[src/rtl/pipa_sim_pkg.sv]
// Shared types and helpers for the PIPA stimulus generator.
// Slot polarity, bias encoding and the plus/minus slot decode live here.
package pipa_sim_pkg;

    localparam logic POL_PLUS  = 1'b1;
    localparam logic POL_MINUS = 1'b0;

    typedef enum logic [1:0] {
        BIAS_NONE = 2'b00,
        BIAS_POS  = 2'b01,
        BIAS_NEG  = 2'b11
    } bias_t;

    // Returns POL_PLUS when the slot emits plus pulses. A positive bias
    // steals the first minus slot, a negative bias gives up the last plus slot.
    function automatic logic plus_slot(input int slot, input bias_t bias, input int h);
        logic pol;
        pol = (slot < h) ? POL_PLUS : POL_MINUS;
        if ((bias == BIAS_POS) && (slot == h)) begin
            pol = POL_PLUS;
        end
        if ((bias == BIAS_NEG) && (slot == h - 1)) begin
            pol = POL_MINUS;
        end
        return pol;
    endfunction

endpackage

[src/rtl/pipa_axis.sv]
// One simulated accelerometer axis: rate accumulator, moding bias,
// slot polarity decode, pulse gating and signed net pulse counter.
module pipa_axis
    import pipa_sim_pkg::*;
#(
    parameter int CYCLE_LEN = 6,
    parameter int ACC_W     = 16,
    parameter int CNT_W     = 16,
    parameter int SLOT_W    = 3
) (
    input  logic              clk,
    input  logic              rst_n,
    input  logic              enable,
    input  logic [ACC_W-1:0]  rate,
    input  logic              boundary,
    input  logic              cnt_evt,
    input  logic              clr,
    input  logic [SLOT_W-1:0] slot,
    input  logic              pipdat,
    output logic              pipa_p,
    output logic              pipa_m,
    output logic [CNT_W-1:0]  net_cnt
);

    logic [ACC_W-1:0] acc;
    logic [ACC_W-1:0] mag;
    logic [ACC_W:0]   acc_sum;
    bias_t            bias;
    bias_t            bias_next;
    logic             pol;

    // Two's-complement negate; the most-negative rate maps to 2^(ACC_W-1).
    always_comb begin
        mag       = rate[ACC_W-1] ? (~rate + 1'b1) : rate;
        acc_sum   = {1'b0, acc} + {1'b0, mag};
        bias_next = BIAS_NONE;
        if (acc_sum[ACC_W]) begin
            bias_next = rate[ACC_W-1] ? BIAS_NEG : BIAS_POS;
        end
    end

    always_comb begin
        pol    = plus_slot(int'(slot), bias, CYCLE_LEN / 2);
        pipa_p = enable & pipdat & (pol == POL_PLUS);
        pipa_m = enable & pipdat & (pol == POL_MINUS);
    end

    // A disabled axis freezes acc but drops its bias immediately.
    always_ff @(posedge clk or negedge rst_n) begin
        if (!rst_n) begin
            acc  <= '0;
            bias <= BIAS_NONE;
        end else if (!enable) begin
            bias <= BIAS_NONE;
        end else if (boundary) begin
            acc  <= acc_sum[ACC_W-1:0];
            bias <= bias_next;
        end
    end

    always_ff @(posedge clk or negedge rst_n) begin
        if (!rst_n) begin
            net_cnt <= '0;
        end else if (clr) begin
            net_cnt <= '0;
        end else if (cnt_evt && enable) begin
            if (pol == POL_PLUS) begin
                net_cnt <= net_cnt + CNT_W'(1);
            end else begin
                net_cnt <= net_cnt - CNT_W'(1);
            end
        end
    end

endmodule

[src/rtl/pipa_sim.sv]
// PIPA stimulus generator top: PIPASW/PIPDAT edge detection, the shared
// moding slot counter and AXES independent axis instances.
module pipa_sim
    import pipa_sim_pkg::*;
#(
    parameter int AXES      = 3,
    parameter int CYCLE_LEN = 6,
    parameter int ACC_W     = 16,
    parameter int CNT_W     = 16,
    localparam int SLOT_W   = $clog2(CYCLE_LEN)
) (
    input  logic                  clk,
    input  logic                  rst_n,
    input  logic                  pipasw,
    input  logic                  pipdat,
    input  logic [AXES-1:0]       enable,
    input  logic [AXES*ACC_W-1:0] rate,
    input  logic                  clr,
    output logic [AXES-1:0]       pipa_p,
    output logic [AXES-1:0]       pipa_m,
    output logic [AXES*CNT_W-1:0] net_cnt,
    output logic [SLOT_W-1:0]     slot
);

    localparam logic [SLOT_W-1:0] SLOT_LAST = SLOT_W'(CYCLE_LEN - 1);

    logic pipasw_q;
    logic pipdat_q;
    logic sw_rise;
    logic dat_rise;
    logic boundary;

    always_ff @(posedge clk or negedge rst_n) begin
        if (!rst_n) begin
            pipasw_q <= 1'b0;
            pipdat_q <= 1'b0;
        end else begin
            pipasw_q <= pipasw;
            pipdat_q <= pipdat;
        end
    end

    // The wrap edge is the cycle boundary; axes latch their new bias on it
    // so the bias covers every slot of the following cycle.
    always_comb begin
        sw_rise  = pipasw & ~pipasw_q;
        dat_rise = pipdat & ~pipdat_q;
        boundary = sw_rise && (slot == SLOT_LAST);
    end

    always_ff @(posedge clk or negedge rst_n) begin
        if (!rst_n) begin
            slot <= '0;
        end else if (sw_rise) begin
            slot <= (slot == SLOT_LAST) ? '0 : slot + 1'b1;
        end
    end

    for (genvar i = 0; i < AXES; i++) begin : g_axis
        pipa_axis #(
            .CYCLE_LEN (CYCLE_LEN),
            .ACC_W     (ACC_W),
            .CNT_W     (CNT_W),
            .SLOT_W    (SLOT_W)
        ) u_axis (
            .clk      (clk),
            .rst_n    (rst_n),
            .enable   (enable[i]),
            .rate     (rate[i*ACC_W +: ACC_W]),
            .boundary (boundary),
            .cnt_evt  (dat_rise),
            .clr      (clr),
            .slot     (slot),
            .pipdat   (pipdat),
            .pipa_p   (pipa_p[i]),
            .pipa_m   (pipa_m[i]),
            .net_cnt  (net_cnt[i*CNT_W +: CNT_W])
        );
    end

endmodule

[config.mk]
export PLATFORM = ihp-sg13g2
export DESIGN_NAME = pipa_sim
export DESIGN_NICKNAME = d
export VERILOG_FILES = /design/src/rtl/pipa_sim_pkg.sv /design/src/rtl/pipa_axis.sv /design/src/rtl/pipa_sim.sv
export SDC_FILE = /design/constraint.sdc
export NUM_CORES = 1
export LEC_CHECK = 0
export BUFFER_PORTS_ARGS = -buffer_cell sg13g2_buf_1
export CAP_MARGIN = 10
export CELL_PAD_IN_SITES_DETAIL_PLACEMENT = 1
export CELL_PAD_IN_SITES_GLOBAL_PLACEMENT = 1
export CORE_ASPECT_RATIO = 1.4
export CORE_MARGIN = 24
export CORE_UTILIZATION = 29
export CTS_CLUSTER_DIAMETER = 200
export DETAILED_ROUTE_END_ITERATION = 7
export PLACE_DENSITY = 0.67
export SLEW_MARGIN = 20
export SYNTH_ARGS = -nofsm -noshare
export SYNTH_HDL_FRONTEND = slang
export SYNTH_HIERARCHICAL = 1
export SYNTH_SLANG_ARGS = --single-unit
[constraint.sdc]
create_clock -name clk -period 4.75 [get_ports clk]
set_input_delay 0.95 -clock clk [delete_from_list [all_inputs] [get_ports clk]]
set_output_delay 0.95 -clock clk [all_outputs]
set_load 0.02 [all_outputs]
Word level (Yosys, flattened, before mapping) --
Cells that the tools add are included.
Storage, ports and cells: register bits 107, input port bits 56, output and inout bits 57, word-level logic and storage cells 105
Cells by class: add/sub/neg operators 13, magnitude comparators 1, eq/ne operators 12, mux-type cells 32, bitwise operators 19, reduce and logical (&&, ||, !) cells 16
Operators by type and width (number):
- 16-bit two-way mux | 12
- 16-bit by 1-bit adder with 16-bit output (second input constant) | 6
- 16-bit by 16-bit adder with 17-bit output | 3
- 16-bit inverter | 3
- 16-bit by 1-bit subtractor with 16-bit output (second input constant) | 3
- 2-bit two-way mux | 12
- 1-bit bitwise AND | 11
- 1-bit logical AND | 10
- 3-bit == test (second input constant) | 3
- 1-bit two-way mux | 7
- 2-bit by 1-bit == test with 1-bit output (second input constant) | 3
- 2-bit == test (second input constant) | 3
- 2-bit by 1-bit != test with 1-bit output (second input constant) | 3
- 2-bit AND reduction | 3
- 2-bit nonzero test | 3
- 1-bit inverter | 5
- 3-bit by 1-bit adder with 3-bit output (second input constant) | 1
- 3-bit by 2-bit less-than comparator with 1-bit output (second input constant) | 1
- 3-bit two-way mux | 1

Longest topological paths before layout --
word-level depth 7, mapped depth 15, gate-level depth less buffers 11

By module --
Netlist, hierarchy kept.
Modules (own cells, without submodules):
- pipa_axis | times used 3, cells an instance 469, area each 6136.0 µm², seq. area each 1665.6 µm²
- pipa_sim | times used 1, cells an instance 15, area each 357.4 µm², seq. area each 244.9 µm²

Worst setup path after synthesis --
OpenSTA, ideal clock, no wires.
kind in2reg, from input port rate[3], to register g_axis[0].u_axis.acc[15], setup time 0.124 ns, arrival 2.784 ns, data required time 4.626 ns, setup slack 1.842 ns, stages on the path 14, buffers on the path 3, cells stage by stage buf_16 > or4_1 > buf_4 > or3_1 > buf_4 > a221oi_1 > a22oi_1 > nor4_2 > o21ai_1 > a22oi_1 > o21ai_1 > a221oi_1 > nor4_1 > or4_1
Between the ends: longest elaborated chain between the ends 4
Ends and longest elaborated chain:
- start, declared | RTL line pipa_sim.sv:17 | input logic [AXES*ACC_W-1:0] rate,
- 16-bit inverter | RTL line pipa_axis.sv:34 | mag = rate[ACC_W-1] ? (~rate + 1'b1) : rate;
- 16-bit by 1-bit adder with 16-bit output | RTL line pipa_axis.sv:34
- 16-bit two-way mux (*) | RTL line pipa_axis.sv:34
- 16-bit by 16-bit adder with 17-bit output (*) | RTL line pipa_axis.sv:35 | acc_sum = {1'b0, acc} + {1'b0, mag};
- end signal, assigned | RTL line pipa_axis.sv:56 | acc <= acc_sum[ACC_W-1:0];
- end, declared | RTL line pipa_axis.sv:25 | logic [ACC_W-1:0] acc;
Every way passes the cells marked *; elsewhere a longest branch is shown, timed or not. A chain may end at the register's enable or synchronous reset.

Worst setup path in the final report --
from input port rate[17], to register g_axis[1].u_axis.acc[14]
Between the ends: longest elaborated chain between the ends 4
Ends and longest elaborated chain (RTL line):
- 16-bit inverter | pipa_axis.sv:34
- 16-bit by 1-bit adder with 16-bit output | pipa_axis.sv:34
- 16-bit two-way mux (*) | pipa_axis.sv:34
- 16-bit by 16-bit adder with 17-bit output (*) | pipa_axis.sv:35
- end signal, assigned | pipa_axis.sv:56
- end, declared | pipa_axis.sv:25
Marked as above.

==> reports/qor.yml <==
grt_pass1_vias: 9927
max_freq_mhz: 316
crit_start: "rate[17]"
firstDrtPassIters: 5
final_common_cell: "buf_1"
hold_viol: 0
ant_nets: 0
reg2reg_depth: 11
failed_checks: "fanout limit"
syn_area_sq_um: 18800
syn_area_per_cell_sq_um: 13.2
gp_congestion: 0.496
cts_setup_buffers: 0
dieArea_sq_um: 91800
crit_chain: "buf_1 > or3_1 > buf_1 > nor4_2 > a21o_1 > nand4_1 > or2_1 > o21ai_1 > a22oi_1 > o21ai_1 > a21oi_2 > a221oi_1 > nand4_1"
drc: 0
fin_skew_ps: 7.85
layout_setup_ws_ps: 1580
use_metal4: 0.00243
wl_um: 44800
min_from: "g_axis[0].u_axis/bias[0]"
grt_pass1_wl_um: 68500
overflow: 0
hold_class: "reg -> reg"
cts_resized: 0
drt-metal2-wl_um: 26900
rows: 78
cp-end-kind: "flop"
cp_slowest_cell: "o21ai_1"
setup_tns_ps: 0
relSlewSlack: 0.830
rr_endpoint: "g_axis[1].u_axis/acc[14]"
syn_to_final_growth_pct: 4.27
antenna_found_initial: 0
cts_buffer_depth: 2
die_w_um: 263
io_buffer_count: 112
vias_per_cell: 6.51
worstPathRequired_ps: 4840
rsz0062_at_grt: "false"
period_minus_slack_ps: 3170
clk_latency_ps: 230
holdBufCountCts: 0
cts.sinks: 107
crit_family: "compound AO/OA/AOI/OAI gates"
path_max_fanout: 8
nWellTaps: 0
synth_warnings: 6
fin_total_pwr_mw: 3.86
irDropWorstVdd_v: 0.00247
max_stage_delay_ps: 300
reg2reg_from: "g_axis[1].u_axis/acc[3]"
p_leak_nw: 2650
io-pin-count: 113
cts_tree: "built"
syn_nets: 1478
nFillCells: 4785
grt.busiest_layer: "Metal2"
cp_num_buf_inv: 2
wl_metal4_um: 1090
die_y_um: 349
ys_seq_area_frac: 0.279
worstPathArrival_ps: 3250
dp_hpwl_um: 36500
clockRootBuffer: "buf_16"
synthesis.instances: 1422
crit_path_start_kind: "input pin"
finalNetCount: 1592
drt_iter0_drc: 560
ys_types: 35
coreArea_sq_um: 63300
worstSetupEndpoint: "g_axis[1].u_axis/acc[14]"
max_cap_violations: 0
most-common-layout-cells: "buf_1 (197), nor2_1 (190), xnor2_1 (130)"
yosys_register_bits: 107
status: "complete, but fails checks"
setup_viol: 0
path_class: "in -> reg"
post-place-ws_ps: 1380
drv_fanout: 1
path_clk_slew_ps: 30
worst_pin_slew_ps: 426
detail_route.wl_per_cell_um: 29.1
grt_max_degree: 17
fin_crit_sh: 0.667
drive_above_1_share: 0.0364
via_count: 10016
n_antenna_cell: 0
power_per_cell_area_nw_per_um2: 197
placed_area_sq_um: 18800
path_depth: 13
start_util: 0.297
finalInstanceArea_sq_um: 19600
use_metal3: 0.0840
slew_violations: 0
track_usage: 0.0638
wl_metal3_um: 16800
r2r_slack_ps: 2390
cts-buffers-inserted: 17
gr-usage-metal2: 0.179
htreeDepth: 4
==> through the flow <==
stage / hold WS, ps / cells / util
6_report: 297 / 1539 / 0.309
5_1_grt: 317 / 1539 / 0.309
4_1_cts: 298 / 1539 / 0.309
3_5_place_dp: 290 / 1517 / 0.297
3_3_place_gp: 289 / 1517 / 0.297
2_1_floorplan: 274 / 1422 / -
==> kinds of logic after synthesis <==
kind of cell / synth area share
and+or+nand+nor: 0.301
AOI/OAI and AO/OA: 0.167
buffers and inverters: 0.0998
xor gates and xnor gates: 0.131
DFF: 0.279
muxes: 0.0222
==> cell usage after synthesis <==
library cell | instances | area share
a21o_1 | 27 | 0.018
a21oi_1 | 105 | 0.051
a21oi_2 | 9 | 0.0070
a221oi_1 | 33 | 0.026
a22oi_1 | 21 | 0.012
and2_1 | 30 | 0.015
buf_1 | 57 | 0.022
buf_16 | 6 | 0.015
buf_2 | 3 | 0.0015
buf_4 | 15 | 0.012
buf_8 | 21 | 0.026
dfrbpq_1 | 107 | 0.28
inv_1 | 76 | 0.022
inv_4 | 3 | 0.0017
mux2_1 | 23 | 0.022
nand2_1 | 120 | 0.046
nand2_2 | 3 | 0.0017
nand2b_1 | 25 | 0.012
nand3_1 | 51 | 0.025
nand3b_1 | 7 | 0.0047
nand4_1 | 36 | 0.021
nor2_1 | 190 | 0.073
nor2_2 | 3 | 0.0017
nor2b_1 | 23 | 0.011
nor3_1 | 61 | 0.029
nor3_2 | 6 | 0.0052
nor4_1 | 18 | 0.010
nor4_2 | 6 | 0.0070
o21ai_1 | 111 | 0.054
or2_1 | 12 | 0.0058
or2_2 | 9 | 0.0052
or3_1 | 18 | 0.012
or4_1 | 18 | 0.014
xnor2_1 | 130 | 0.10
xor2_1 | 39 | 0.030
==> registers in the layout, indices dropped and copies added (netlist names) <==
signal	flops
slot	3
g_axis.u_axis/acc	48
pipdat_q	1
g_axis.u_axis/bias	6
g_axis.u_axis/net_cnt	48
pipasw_q	1
==> final cells by class <==
type / instances / area, sq um / share of cell area
Clock buffer: 17 / 771 / 0.0394
Clock inverter: 5 / 27.2 / 0.00139
Inverter: 79 / 446 / 0.0228
Multi-Input combinational cell: 1134 / 11700 / 0.595
Sequential cell: 107 / 5240 / 0.268
Timing Repair Buffer: 197 / 1430 / 0.0731
==> report_power, final <==
part	switching, mW	internal, mW
combinational	0.837	0.550
sequential	0.171	1.49
clock	0.294	0.520
total	1.30	2.56
==> how the worst min path moves through the flow <==
stage / to / slack (ps) / depth (start not counted)
2_1_floorplan: g_axis[0].u_axis/bias[0] / 270 / 2
3_3_place_gp: g_axis[2].u_axis/bias[0] / 290 / 2
3_5_place_dp: g_axis[0].u_axis/bias[0] / 290 / 2
4_1_cts: g_axis[0].u_axis/bias[0] / 300 / 2
5_1_grt: g_axis[2].u_axis/bias[0] / 320 / 2
6_report: g_axis[0].u_axis/bias[0] / 300 / 2
==> tightest hold or removal path, stage by stage (launching register included) <==
cell	delay (ps)
dfrbpq_1	180
nand3_1	40
o21ai_1	40
==> routing by layer <==
metal / up-vias / share of wire
Metal1: 5175 / -
Metal2: 4673 / 0.60
Metal3: 166 / 0.37
Metal4: 2 / 0.024
Metal5: - / 0.000067
(Power assumes the default switching activity.)
